$ cat config.mk
export PLATFORM = asap7
export DESIGN_NAME = switch_debouncer_flat
export DESIGN_NICKNAME = d
export VERILOG_FILES = /design/src/rtl/switch_debouncer_if.sv /design/src/rtl/switch_debouncer.sv /design/src/flat_wrapper.sv
export SDC_FILE = /design/constraint.sdc
export NUM_CORES = 1
export LEC_CHECK = 0
export ABC_AREA = 1
export CORE_MARGIN = 1
export CORE_UTILIZATION = 56
export CORNER = WC
export CTS_BUF_LIST = BUFx4_ASAP7_75t_R BUFx8_ASAP7_75t_R
export DETAILED_ROUTE_END_ITERATION = 16
export DONT_BUFFER_PORTS = 1
export GPL_TIMING_DRIVEN = 0
export MAX_ROUTING_LAYER = M5
export PLACE_DENSITY = 0.83
export SLEW_MARGIN = 15
export SYNTH_ARGS = -nofsm -noshare
export SYNTH_HDL_FRONTEND = slang
export SYNTH_SLANG_ARGS = --single-unit
$ cat constraint.sdc
# times in ps, capacitances in fF
create_clock -name clk -period 550 [get_ports clk]
set_input_delay 27.5 -clock clk [delete_from_list [all_inputs] [get_ports clk]]
set_output_delay 27.5 -clock clk [all_outputs]
set_load 3 [all_outputs]
$ cat src/rtl/switch_debouncer_if.sv
`default_nettype none
// ============================================================================
//  Module      : switch_debouncer_if
//  Description : Bundle of raw switch inputs and the conditioned outputs
//                (level, rise/fall strobes, toggle) of switch_debouncer.
//  Revision    : 1.0 - initial release
// ============================================================================
interface switch_debouncer_if #(
  parameter int NB_CH = 4
);
  logic [NB_CH-1:0] sw_in;
  logic [NB_CH-1:0] sw_level;
  logic [NB_CH-1:0] sw_rise;
  logic [NB_CH-1:0] sw_fall;
  logic [NB_CH-1:0] sw_toggle;

  // Pin side: drives the raw levels and observes the conditioned outputs
  modport master (
    output sw_in,
    input  sw_level,
    input  sw_rise,
    input  sw_fall,
    input  sw_toggle
  );

  // Debouncer side
  modport slave (
    input  sw_in,
    output sw_level,
    output sw_rise,
    output sw_fall,
    output sw_toggle
  );
endinterface
`default_nettype wire

$ cat src/rtl/switch_debouncer.sv
`default_nettype none
// ============================================================================
//  Module      : switch_debouncer
//  Description : Per-channel 2-flop synchroniser followed by a hold-time
//                filter. A channel's level only changes after the
//                synchronised input has differed from it for DEBOUNCE_CYCLES
//                consecutive cycles. One-cycle rise/fall strobes accompany
//                each accepted change.
//                Optional feature macro: DEBOUNCE_TOGGLE_EN - adds a per
//                channel toggle flop that inverts after every rise strobe.
//                Without it sw_toggle is tied to 0.
//  Revision    : 1.0 - initial release
// ============================================================================
module switch_debouncer #(
  parameter int NB_CH           = 4,
  parameter int DEBOUNCE_CYCLES = 500_000
) (
  input  wire logic          clk,
  input  wire logic          rst,
  switch_debouncer_if.slave  sw_bus
);

  // Counter must hold DEBOUNCE_CYCLES-1; sized one value larger for margin
  localparam int                 C_CNT_W    = $clog2(DEBOUNCE_CYCLES + 1);
  localparam logic [C_CNT_W-1:0] C_CNT_LAST = C_CNT_W'(DEBOUNCE_CYCLES - 1);
  localparam logic [C_CNT_W-1:0] C_CNT_ONE  = C_CNT_W'(1);

  logic [NB_CH-1:0]              sync1_q;
  logic [NB_CH-1:0]              sync2_q;
  logic [NB_CH-1:0]              level_q, level_d;
  logic [NB_CH-1:0]              rise_q,  rise_d;
  logic [NB_CH-1:0]              fall_q,  fall_d;
  logic [NB_CH-1:0][C_CNT_W-1:0] cnt_q,   cnt_d;

  // Per channel: count while the synchronised input disagrees with the
  // accepted level; accept the new level when the count completes
  always_comb begin
    level_d = level_q;
    rise_d  = '0;
    fall_d  = '0;
    cnt_d   = '0;
    for (int i = 0; i < NB_CH; i++) begin
      if (sync2_q[i] != level_q[i]) begin
        if (cnt_q[i] == C_CNT_LAST) begin
          // Change held long enough: accept it and strobe in the same cycle
          level_d[i] = sync2_q[i];
          rise_d[i]  = sync2_q[i];
          fall_d[i]  = ~sync2_q[i];
        end else begin
          cnt_d[i] = cnt_q[i] + C_CNT_ONE;
        end
      end
      // Matching input leaves cnt_d at 0, dropping any partial count
    end
  end

  // Synchroniser, filter counters and registered outputs
  always_ff @(posedge clk) begin
    if (rst) begin
      sync1_q <= '0;
      sync2_q <= '0;
      level_q <= '0;
      rise_q  <= '0;
      fall_q  <= '0;
      cnt_q   <= '0;
    end else begin
      sync1_q <= sw_bus.sw_in;
      sync2_q <= sync1_q;
      level_q <= level_d;
      rise_q  <= rise_d;
      fall_q  <= fall_d;
      cnt_q   <= cnt_d;
    end
  end

  assign sw_bus.sw_level = level_q;
  assign sw_bus.sw_rise  = rise_q;
  assign sw_bus.sw_fall  = fall_q;

`ifdef DEBOUNCE_TOGGLE_EN
  logic [NB_CH-1:0] toggle_q, toggle_d;

  // Flip the latched state in the cycle following each rise strobe
  always_comb begin
    toggle_d = toggle_q ^ rise_q;
  end

  // Toggle state register
  always_ff @(posedge clk) begin
    if (rst) begin
      toggle_q <= '0;
    end else begin
      toggle_q <= toggle_d;
    end
  end

  assign sw_bus.sw_toggle = toggle_q;
`else
  assign sw_bus.sw_toggle = '0;
`endif

endmodule
`default_nettype wire

$ cat src/flat_wrapper.sv
// flat-port wrapper written by rule: the top's interface ports become plain ports
module switch_debouncer_flat 
#(
  parameter int NB_CH           = 4,
  parameter int DEBOUNCE_CYCLES = 500_000
)
  (clk, rst, sw_bus_sw_in, sw_bus_sw_level, sw_bus_sw_rise, sw_bus_sw_fall, sw_bus_sw_toggle);
  switch_debouncer_if #(.NB_CH(NB_CH)) sw_bus_i ();
  input  wire logic clk;
  input  wire logic rst;
  input wire logic [$bits(sw_bus_i.sw_in)-1:0] sw_bus_sw_in;
  output wire logic [$bits(sw_bus_i.sw_level)-1:0] sw_bus_sw_level;
  output wire logic [$bits(sw_bus_i.sw_rise)-1:0] sw_bus_sw_rise;
  output wire logic [$bits(sw_bus_i.sw_fall)-1:0] sw_bus_sw_fall;
  output wire logic [$bits(sw_bus_i.sw_toggle)-1:0] sw_bus_sw_toggle;
  assign sw_bus_i.sw_in = sw_bus_sw_in;
  assign sw_bus_sw_level = sw_bus_i.sw_level;
  assign sw_bus_sw_rise = sw_bus_i.sw_rise;
  assign sw_bus_sw_fall = sw_bus_i.sw_fall;
  assign sw_bus_sw_toggle = sw_bus_i.sw_toggle;
  switch_debouncer #(.NB_CH(NB_CH), .DEBOUNCE_CYCLES(DEBOUNCE_CYCLES)) u_core (.clk(clk), .rst(rst), .sw_bus(sw_bus_i));
endmodule
# Yosys cells after proc, flatten, opt, wreduce, memory -nomap -nowiden
# Index checks and enable logic that the tools add are counted.
[totals]
regBits = 96
output_inout_bits = 16
elab_cells = 54
[classes]
add_sub_neg = 4
n_eq_ne = 8
n_bitwise = 12
n_reduce_logical = 12
[ops]
columns = ["cell", "n"]
rows = [
  ["adder 19 x 1 -> 19 bit (second input constant)", 4],
  ["== test 19 bit (second input constant)", 4],
  ["OR reduction 3 bit", 8],
  ["inverter 1 bit", 12],
  ["AND reduction 2 bit", 4],
  ["inequality test 1 bit", 4],
]

# Depth between registers and ports, before layout
# Gate-level depths: netlist of run 1.
[depth]
word_depth = 3
mapped_depth = 9

# Worst setup path after synthesis of run 1
# No wires, ideal clock.
[synth_timing]
path_kind = "register to register"
startpoint = "register u_core.cnt_q[38] (netlist name)"
endpoint = "register u_core.cnt_q[56] (netlist name)"
setup_time_ps = 29.5
arrival_time_ps = 361.4
slack_ps = 159.1
stages_incl_launch_ff = 8
path_buffers = 1
period_less_slack_ps = 390.9
cell_sequence = "DFFHQNx1 > NOR2x2 > NAND2x2 > NOR3x2 > AOI21x1 > BUFx6f > OAI21x1 > NOR2x2"
[synth_between]
elab_chain_cells = 2
word_cells_on_any_way = 3
cone_classes = "1 x add/sub; 1 x eq/ne; 1 x reduce/logical"
[synth_lines]
columns = ["element", "line", "source"]
rows = [
  ["from (decl)", "switch_debouncer.sv:33", "logic [NB_CH-1:0][C_CNT_W-1:0] cnt_q, cnt_d;"],
  ["from (signal assigned)", "switch_debouncer.sv:72", "cnt_q <= cnt_d;"],
  ["branches (longest 2 deep; another with adder 19 x 1 -> 19 bit)", "--", ""],
]
# Parallel ways; which one is timed is not known.
# A chain may end at the register's enable or synchronous reset.

# Final worst setup path of run 1
[layout_timing]
startpoint = "register u_core.cnt_q[38] (netlist name)"
endpoint = "register u_core.cnt_q[53] (netlist name)"
# Same word-level chain as after synthesis.

==> results.md, run 1 <==
* Global-route wire length before repair at 1732 um
* Clock latency on the worst-skew pair at 96 ps
* Cell Rows at 42
* Number of antenna-violating nets in the routed design at 0
* Total CTS buffers at 9
* Routed M4 length at 49 um
* PwrDens at 3239 nW/um^2
* Top layer used by detailed routing: M5
* Max Fanout on Critical Path at 10
* Share of synthesized registers carrying an async set or reset at 0
* Slowest cell on the critical path: DFFHQNx1_ASAP7_75t_R
* Length of routed wiring on M2 at 420 um
* Number of clock sinks at 96
* Final hold violation count at 0
* Leakage power total at 920.6 nW
* Number of distinct library cells after synthesis at 31
* Synth Register Bits at 96
* Post-place setup slack at 123.7 ps
* Top cells by area, synth: DFFHQNx1_ASAP7_75t_R (37%), NOR2x1_ASAP7_75t_R (11%), NAND2x1_ASAP7_75t_R (6.5%)
* Diode count at 0
* Reported max-cap violation count at 0
* Via count of the routed design at 4264
* Final-report max-slew violation count at 0
* RSZ-0062 raised after global routing: no
* Cell type with the highest aggregate area in the netlist: DFFHQNx1_ASAP7_75t_R
* Final estimated routing congestion in global placement at 0.5147
* Count of H-tree levels built during CTS at 3
* Maximum number of pins on one net before global-route repair at 15
* Cell mode on critical path: NOR2x2_ASAP7_75t_R
* Maximum achievable frequency at 2351 MHz
* Relative slew slack at 0.4877
* Required time of the critical path at 626 ps
* Total global routing track utilization at 0.09412
* Tightest Pin Transition at 163.9 ps
* Half-perimeter wire length after detailed placement at 770.3 um
* Final critical-path required period at 425.4 ps
* Stage delay of the slowest cell on the critical path at 104 ps
* Synth-to-Final Area Change at 7.050%
* Drt pass-1 iters at 2
* Type of origin of the critical path: flip-flop
* Synthesized instance count at 575
* Clock-pin slew reported for the worst setup and hold paths after clock tree synthesis at 41 ps
* Mapped Area at 74.87 um^2
* CTS tree: built
* Port Buffer Count at 0
* Non-Filler Instances at 693
* DR WL/cell at 1.433 um
* Kind of critical path: reg2reg
* DRC marker count from the first detailed-route iteration at 45
* Final count of negative-setup-slack endpoints at 0
* Number of global-route vias before repair at 4203
* Clock tree root driver cell: BUFx4_ASAP7_75t_R
* M3 layer wire length in the routed design at 495 um
* Initial Utilization at 0.5740
* Kind of end point of the critical path: flip-flop
* Die area at 183.9 um^2
* Width of the die at 13.56 um
* Number of warning messages in the yosys log at 1
* Sequential cell area fraction in the yosys report at 0.3739
* Worst setup slack after layout at 124.6 ps
* Top flip-flop cell by instance count after synthesis: DFFHQNx1_ASAP7_75t_R
* Boundary Pins at 22
* Average size of a mapped cell at 0.1302 um^2
* Worst clock skew at 7.238 ps
* Proportion of layout cells with a drive suffix above 1 at 0.2348
* Max clock buf depth at 2
* Cell count after placement at 662
* DR DRC count at 0
* Worst path cell trace: NOR2x2 > NAND2x2 > NOR3x2 > AOI21x1 > BUFx6f > OAI21x1 > NOR2x2
* Wire length reported by the detailed router at 993 um
* Sum of negative setup slack at 0 ps
* Outcome: finished clean
* Buffers inserted during post-CTS setup optimization at 0
* Total congestion overflow after global routing at 0
* Path class of the lowest-slack min-delay path: in2reg
* Number of nets in the finished design at 610
* Placeable Area at 130.4 um^2
* Hold slack final at 9.372 ps
* Period utilization at 0.7735
* Synth top area share at 0.3739
* Ratio of routed vias to standard cells at 6.153
* Most common library cells after synthesis: DFFHQNx1_ASAP7_75t_R (96), NOR2x1_ASAP7_75t_R (91), INVx1_ASAP7_75t_R (84)
* Die boundary height at 13.56 um
* Fraction of the core area covered by cells at the end of the flow at 0.6145
* Critical Path AT at 501 ps
* Peak VDD IR at 0.001298 V
* Most frequent cell after synthesis: DFFHQNx1_ASAP7_75t_R
## worst paths after layout
kind | startpoint | to | slack, ps | depth (start not counted)
worst max register to register | u_core.cnt_q[38]$_SDFF_PP0_ | u_core.cnt_q[53]$_SDFF_PP0_ | 125 | 7
worst min register to register | u_core.sync1_q[2]$_SDFF_PP0_ | u_core.sync2_q[2]$_SDFF_PP0_ | 69 | 1
worst min-delay path | sw_bus_sw_in[1] | u_core.sync1_q[1]$_SDFF_PP0_ | 9 | 4
worst max-delay path | u_core.cnt_q[38]$_SDFF_PP0_ | u_core.cnt_q[53]$_SDFF_PP0_ | 125 | 7
## final cells by class
cell class	instances	area, um^2
Timing Repair Buffer	15	1.094
Inverter	89	4.097
Sequential cell	96	27.99
Tie cell	4	0.1750
Fill cell	673	50.29
Clock inverter	3	0.2041
Clock buffer	13	1.400
Buffer	10	1.400
Multi-Input combinational cell	379	41.33
Tap cell	84	2.449
## where the power goes
group	internal [mW]	switching, mW
Sequential	0.162	0.000723
Clock	0.0369	0.0508
Combinational	0.00377	0.00435
Total	0.203	0.0559
## state kept, by name (all words and copies together) (netlist names)
signal / count
u_core.cnt_q: 76
u_core.sw_bus.sw_fall: 4
u_core.sw_bus.sw_level: 4
u_core.sw_bus.sw_rise: 4
u_core.sync1_q: 4
u_core.sync2_q: 4
## routing by layer
metal / GRT usage / up-vias
M3: 0.1484 / 104
M4: 0.01824 / 25
M5: 0.02940 / 0
M2: 0.1560 / 2292
M6: - / 0
M1: - / 1843
M7: - / -
## layout by cell type, fill, tap and decap left out, types with 14 or more instances in the layout
cell type	netlist	routed
OAI21x1_ASAP7_75t_R	14	14
AND3x1_ASAP7_75t_R	34	34
INVx1_ASAP7_75t_R	84	84
AO21x1_ASAP7_75t_R	17	17
AOI21x1_ASAP7_75t_R	25	25
DFFHQNx1_ASAP7_75t_R	96	96
NAND2x1_ASAP7_75t_R	56	56
AND2x2_ASAP7_75t_R	38	38
BUFx2_ASAP7_75t_R	4	19
XOR2x2_ASAP7_75t_R	18	18
NAND3x1_ASAP7_75t_R	22	22
NOR2x1_ASAP7_75t_R	91	91
## timing repair
item | in CTS | in global routing
hold buffers | 14 | 1
hold endpoints to repair | 14 | 1
resized for setup | 0 | 0
## through the flow
stage | total power [mW] | cell area, um^2
finish | 0.2596 | 80.15
global route | 0.2662 | 80.15
CTS | 0.2613 | 80.07
detailed placement | 0.1775 | 77.45
global placement | 0.1774 | 77.45
floorplan | 0.1768 | 75.00
## logic make-up after synthesis
group	after synthesis	share of synthesized area
and+or+nand+nor	288	0.4041
buffers and inverters	99	0.07342
DFF	96	0.3739
AOI/OAI and AO/OA	67	0.09659
xor gates and xnor gates	24	0.05141
other	1	0.0005842
## worst max-delay path, delay by kind of cell (launching register included)
family	cells	cell delay, ps
AO/OA/AOI/OAI	2	101
flip-flops	1	104
AND/OR/NAND/NOR	4	137
buffers and inverters	1	61
Power figures use the tool's default switching activity.
==> run 2: changes to the inputs <==
- clock period: 550 -> 400 ps (I/O delays scaled with it)
==> run 2 against run 1 <==
Hold slack better by 9.6 ps. Utilization increased by 1.7 points. Sequential cell count stayed put. Combinational power up 51%. Via count rose by 2.1%. Critical path type unchanged. Largest power group unchanged. Total power rose by 38%. Critical path depth decreased by 1. Routed wire length is 3.4% higher. Clock-buffer cell count did not move. Global-route usage grew 0.25 points. Highest routed layer unchanged.
==> results.md, run 2 (synthesis results as in run 1) <==
* Outcome: finished clean
* Kind of end point of the critical path: flip-flop
* DR DRC count at 0
* Boundary Pins at 22
* Type of origin of the critical path: flip-flop
* GRT M2 Usage at 0.1588
* Number of clock sinks at 96
* Final estimated routing congestion in global placement at 0.5147
* Flip-flop count of the largest register, all copies and words added at 76
* Total CTS buffers at 9
* Critical Path AT at 474 ps
* Final-report max-slew violation count at 0
* Worst clock skew at 7.325 ps
* Required time of the critical path at 474 ps
* Drt pass-1 iters at 3
* Top library cells by usage in the layout, fill and taps aside: DFFHQNx1_ASAP7_75t_R (96), NOR2x1_ASAP7_75t_R (91), INVx1_ASAP7_75t_R (83)
* Tightest Pin Transition at 95.48 ps
* DRC marker count from the first detailed-route iteration at 63
* End of the worst register-to-register path: u_core.cnt_q[48]$_SDFF_PP0_
* Hold slack final at 18.96 ps
* Final hold violation count at 0
* Relative slew slack at 0.7016
* Hold Path End: u_core.sw_bus.sw_fall[1]$_SDFF_PP0_
* Ratio of routed vias to standard cells at 6.073
* RSZ-0062 raised after global routing: yes
* Reported max-cap violation count at 0
* Total global routing track utilization at 0.09664
* Number of antenna-violating nets in the routed design at 0
* Wire length reported by the detailed router at 1027 um
* Clock tree root driver cell: BUFx4_ASAP7_75t_R
* Via count of the routed design at 4354
* Number of global-route vias before repair at 4272
* Diode count at 0
* Half-perimeter wire length after detailed placement at 770.3 um
* Clock latency on the worst-skew pair at 97 ps
* Most congested layer reported by global routing: M2
* Max Fanout on Critical Path at 5
* Cell Rows at 42
* Port Buffer Count at 0
* Cell count after placement at 662
* CTS tree: built
* Synth-to-Final Area Change at 9.932%
* Total congestion overflow after global routing at 0
* Path class of the lowest-slack min-delay path: in2reg
* Clock-pin slew reported for the worst setup and hold paths after clock tree synthesis at 42 ps
* Width of the die at 13.56 um
* Sum of negative setup slack at 0 ps
* Finished Cell Area at 82.30 um^2
* Non-Filler Instances at 717
* DR WL/cell at 1.432 um
* PwrDens at 4357 nW/um^2
* Initial Utilization at 0.5740
* Final count of negative-setup-slack endpoints at 0
* Period utilization at 0.9990
* WHS Path Cells at 5
* Proportion of layout cells with a drive suffix above 1 at 0.2670
* Peak VDD IR at 0.001787 V
* Beginning of the worst hold path: rst
* Global-route wire length before repair at 1775 um
* Placed cell areas at 77.45 um^2
* Die boundary height at 13.56 um
* Flop-to-flop setup slack at 0.4 ps
* Final critical-path required period at 399.6 ps
* Count of H-tree levels built during CTS at 3
* Kind of critical path: reg2reg
* Crit Reg-Reg Startpoint: u_core.cnt_q[38]$_SDFF_PP0_
* GR Layer Usage M3 at 0.1538
* Maximum achievable frequency at 2503 MHz
* Maximum number of pins on one net before global-route repair at 15
* Worst Reg-to-Reg Cells at 6
* Most common cell after layout, fill and taps aside: DFFHQNx1_ASAP7_75t_R
* Leakage power total at 970.8 nW
* Placeable Area at 130.4 um^2
* Largest Register: u_core.cnt_q
* Number of nets in the finished design at 634
* Max clock buf depth at 2
* Die area at 183.9 um^2
* M4 usage in global routing at 0.01912
run 2: worst max-delay path by stage:
stage	slack, ps	start	cells past startpoint	end
after global placement	-19	u_core.cnt_q[38]$_SDFF_PP0_	7	u_core.cnt_q[53]$_SDFF_PP0_
after global routing	-10	u_core.cnt_q[38]$_SDFF_PP0_	6	u_core.cnt_q[48]$_SDFF_PP0_
final	0.4	u_core.cnt_q[38]$_SDFF_PP0_	6	u_core.cnt_q[48]$_SDFF_PP0_
after floorplan	9	u_core.cnt_q[38]$_SDFF_PP0_	7	u_core.cnt_q[56]$_SDFF_PP0_
after detailed placement	-26	u_core.cnt_q[38]$_SDFF_PP0_	7	u_core.cnt_q[56]$_SDFF_PP0_
after CTS	1	u_core.cnt_q[38]$_SDFF_PP0_	6	u_core.cnt_q[48]$_SDFF_PP0_
run 2: layout make-up:
type	count	area, um^2
multi-input cells	379	41.47
tie cells	4	0.1750
repair buffers	39	3.106
clock buffers	13	1.400
inverters	89	4.112
plain buffers	10	1.400
well taps	84	2.449
clock inverters	3	0.2041
fillers	659	48.13
flip-flops and latches	96	27.99
run 2: layer usage:
layer	vias up	wire [um]
M7	-	0
M6	0	0
M5	0	28
M4	24	53
M3	114	518
M2	2326	426
M1	1890	-
run 2: timing repair:
item	in CTS	in global routing
endpoints found under the setup margin	33	25
setup buffers	10	10
gates resized for setup	1	1
pin swaps	3	3
hold endpoints to repair	15	0
hold buffers	19	0
run 2: power breakdown:
group	internal, mW	leakage (nW)	switching [mW]	total [mW]
Combinational	0.00616	702	0.00631	0.0132
Clock	0.0507	25.9	0.0706	0.121
Sequential	0.223	243	0.000982	0.224
run 2: metrics by stage:
stage	power (mW)	worst slack (ps)	utilization
6_report	0.3586	0.4090	0.6310
5_1_grt	0.3671	-10.29	0.6310
4_1_cts	0.3600	1.071	0.6241
3_5_place_dp	0.2437	-26.34	0.5938
3_3_place_gp	0.2436	-18.91	0.5938
2_1_floorplan	0.2428	9.138	-
run 2: critical path, stage by stage, from the launching register on:
cell and delay [ps]:
DFFHQNx1_ASAP7_75t_R 105, NOR2x2_ASAP7_75t_R 36, NAND2x2_ASAP7_75t_R 45, NOR3x1_ASAP7_75t_R 51, NAND2x1_ASAP7_75t_R 57, XNOR2x2_ASAP7_75t_R 67
NOR2x1_ASAP7_75t_R 15
==> run 3: changes to the inputs <==
- ABC_AREA: 1 -> default
==> run 3 against run 2 <==
The flow now finishes with violations (negative setup slack). Clock skew increased by 0.62 ps. Clock-buffer cell count down 4. Cell area down 14%. Largest cell class unchanged. Combinational power fell by 12%. Die area down 19%.
==> results.md, run 3 <==
* Outcome: complete, but fails checks
* Violations in the final reports: negative setup slack
* Synthesized instance count at 424
* Synth top area share at 0.4796
* Area taken by multi-input logic gates at 28.02 um^2
* Max Fanout on Critical Path at 4
* Psw at 0.08615 mW
* Port Buffer Count at 0
* Clock-pin slew reported for the worst setup and hold paths after clock tree synthesis at 46 ps
* Part of the total power dissipated in sequential elements at 0.629
* Most common cell after layout, fill and taps aside: DFFHQNx1_ASAP7_75t_R
* Total design power at 0.3554 mW
* Hold slack final at 7.486 ps
* Number of fillers in the final layout at 455
* Half-perimeter wire length after detailed placement at 586.3 um
* Number of clock sinks at 96
* Tightest Pin Transition at 105.5 ps
* Non-Filler Instances at 612
* Worst setup slack after layout at -59.25 ps
* Cell Rows at 37
* Die area at 149.0 um^2
* Synth-to-Final Area Change at 21.91%
* Most common library cells after synthesis: DFFHQNx1_ASAP7_75t_R (96), AND3x1_ASAP7_75t_R (58), NAND2x1_ASAP7_75t_R (44)
* Clock latency on the worst-skew pair at 97 ps
* Final estimated routing congestion in global placement at 0.5610
* Worst clock skew at 7.950 ps
* Kind of end point of the critical path: flip-flop
* Crit Reg-Reg Startpoint: u_core.cnt_q[38]$_SDFF_PP0_
* Beginning of the worst hold path: rst
* Proportion of layout cells with a drive suffix above 1 at 0.3959
* Final critical-path required period at 459.2 ps
* Kind of critical path: reg2reg
* Top flip-flop cell by instance count after synthesis: DFFHQNx1_ASAP7_75t_R
* Number of distinct library cells after synthesis at 27
* Sum of negative setup slack at -794.2 ps
* WHS Path Cells at 4
* Maximum number of pins on one net before global-route repair at 18
* Flip-flop count of the largest register, all copies and words added at 76
* Share of total power consumed by net switching at 0.2424
* Most frequent cell after synthesis: DFFHQNx1_ASAP7_75t_R
* Flop-to-flop setup slack at -59 ps
* Period utilization at 1.148
* Synth Register Bits at 96
* Drt pass-1 iters at 4
* Hold Path End: u_core.sync2_q[3]$_SDFF_PP0_
* Final-report max-slew violation count at 0
* Clock tree root driver cell: BUFx4_ASAP7_75t_R
* CTS tree: built
* Number of warning messages in the yosys log at 1
* Worst setup path start: u_core.cnt_q[38]$_SDFF_PP0_
* Path class of the lowest-slack min-delay path: in2reg
* Total CTS buffers at 9
* Global-route wire length before repair at 1585 um
* Type of origin of the critical path: flip-flop
* Count of H-tree levels built during CTS at 3
* Largest Register: u_core.cnt_q
* Area used by sequential logic in the layout at 27.99 um^2
* Leakage power total at 988.2 nW
* Ratio of routed vias to standard cells at 6.374
* Peak VDD IR at 0.002777 V
* DRC marker count from the first detailed-route iteration at 64
* Combinational share of power at 0.033
* Critical Path AT at 538 ps
* Mapped Area at 58.36 um^2
* Final hold violation count at 0
* Top library cells by usage in the layout, fill and taps aside: DFFHQNx1_ASAP7_75t_R (96), BUFx2_ASAP7_75t_R (84), AND3x1_ASAP7_75t_R (57)
* Maximum achievable frequency at 2177 MHz
* Internal Power at 0.2683 mW
* Total global routing track utilization at 0.1045
* Total congestion overflow after global routing at 0
* End of the worst register-to-register path: u_core.cnt_q[55]$_SDFF_PP0_
* Placeable Area at 101.4 um^2
* Cell type with the highest aggregate area in the netlist: DFFHQNx1_ASAP7_75t_R
* Final count of negative-setup-slack endpoints at 44
* RSZ-0062 raised after global routing: yes
* Max clock buf depth at 2
* Width of the die at 12.21 um
* Fraction of the core area covered by cells at the end of the flow at 0.7016
* Die boundary height at 12.21 um
* Wire length reported by the detailed router at 966 um
* Number of global-route vias before repair at 3692
* Reported max-cap violation count at 0
* Portion of total power attributed to the clock network at 0.338
* Number of antenna-violating nets in the routed design at 0
* Required time of the critical path at 479 ps
* DR DRC count at 0
* Average size of a mapped cell at 0.1377 um^2
* Relative slew slack at 0.6702
* Worst Reg-to-Reg Cells at 5
* Diode count at 0
* Top cells by area, synth: DFFHQNx1_ASAP7_75t_R (48%), AND3x1_ASAP7_75t_R (8.7%), NAND2x1_ASAP7_75t_R (6.6%)
* Via count of the routed design at 3901
* PwrDens at 4995 nW/um^2
* Number of nets in the finished design at 539
* Cell count after placement at 501
* Sequential cell area fraction in the yosys report at 0.4796
* Share of synthesized registers carrying an async set or reset at 0
* DR WL/cell at 1.578 um
* Initial Utilization at 0.5755
* Boundary Pins at 22
run 3: changes by cell type in the layout (fill, tap and decap cells not counted), moves of 12 or more:
| cell | delta |
|---|---|
| NOR2x1_ASAP7_75t_R | -83 |
| INVx1_ASAP7_75t_R | -52 |
| BUFx2_ASAP7_75t_R | +47 |
| OR3x1_ASAP7_75t_R | +24 |
| AND3x1_ASAP7_75t_R | +23 |
| AOI21x1_ASAP7_75t_R | -23 |
| NAND3x1_ASAP7_75t_R | -22 |
| OR4x1_ASAP7_75t_R | +18 |
| AND2x2_ASAP7_75t_R | -17 |
| AO21x1_ASAP7_75t_R | -17 |
| BUFx3_ASAP7_75t_R | +16 |
| NAND2x1_ASAP7_75t_R | -12 |
run 3: logic make-up (layout without fill, tap and decap cells):
group,Yosys count,after routing,share of synthesized area
other cells,1,4,0.0007494
flops,96,96,0.4796
simple gates,226,226,0.3547
buf+inv,53,164,0.05096
xor+xnor,20,20,0.05496
compound gates,28,28,0.05896
run 3: worst max path at each step:
stage | end | slack (ps) | cells past startpoint
after floorplan | u_core.cnt_q[55]$_SDFF_PP0_ | -94 | 6
after CTS | u_core.cnt_q[55]$_SDFF_PP0_ | -73 | 6
after detailed placement | u_core.cnt_q[55]$_SDFF_PP0_ | -115 | 6
after global routing | u_core.cnt_q[55]$_SDFF_PP0_ | -66 | 5
after global placement | u_core.cnt_q[55]$_SDFF_PP0_ | -110 | 6
final | u_core.cnt_q[55]$_SDFF_PP0_ | -59 | 5
run 3: final cells by class:
cell class / instances / area share
tap: 74 / 0.03033
sequential: 96 / 0.3934
timing repair buffer: 102 / 0.1148
inverter: 33 / 0.02090
clock buffer: 9 / 0.01291
tie: 4 / 0.002459
clock inverter: 7 / 0.01496
buffer: 13 / 0.01639
multi-input combinational: 274 / 0.3939
run 3: power groups by stage:
stage	Clock, mW	Combinational, mW	Sequential (mW)
finish	0.120	0.0116	0.224
global route	0.128	0.0121	0.224
CTS	0.121	0.0106	0.224
detailed placement	0	0.00690	0.234
global placement	0	0.00684	0.234
floorplan	0	0.00625	0.234
run 3: metrics by stage:
step / area, um^2 / setup WS (ps)
2_1_floorplan: 58.73 / -94.28
4_1_cts: 68.99 / -73.31
3_5_place_dp: 60.89 / -115.1
6_report: 71.15 / -59.25
3_3_place_gp: 60.89 / -109.6
5_1_grt: 71.15 / -66.07
run 3: worst max-delay path: stages (launching register included):
cell	delay [ps]
DFFHQNx1_ASAP7_75t_R	89
OR5x2_ASAP7_75t_R	94
OR4x1_ASAP7_75t_R	79
OR5x1_ASAP7_75t_R	91
XOR2x2_ASAP7_75t_R	60
AND2x4_ASAP7_75t_R	27
run 3: metal layers:
metal / track usage / vias up / routed length [um]
M1: - / 1646 / -
M2: 0.1753 / 2091 / 392
M3: 0.1638 / 142 / 488
M4: 0.02807 / 22 / 63
M5: 0.02405 / 0 / 21
M6: - / 0 / 0
M7: - / - / 0
run 3: timing repair:
| action | 4_1_cts | 5_1_grt |
|---|---|---|
| pin swaps | 32 | 32 |
| resized for setup | 17 | 26 |
| endpoints found under the setup margin | 59 | 67 |
| hold buffers | 18 | 0 |
| setup buffers | 60 | 22 |
| cloned | 2 | 1 |
| endpoints found under the hold margin | 9 | 0 |
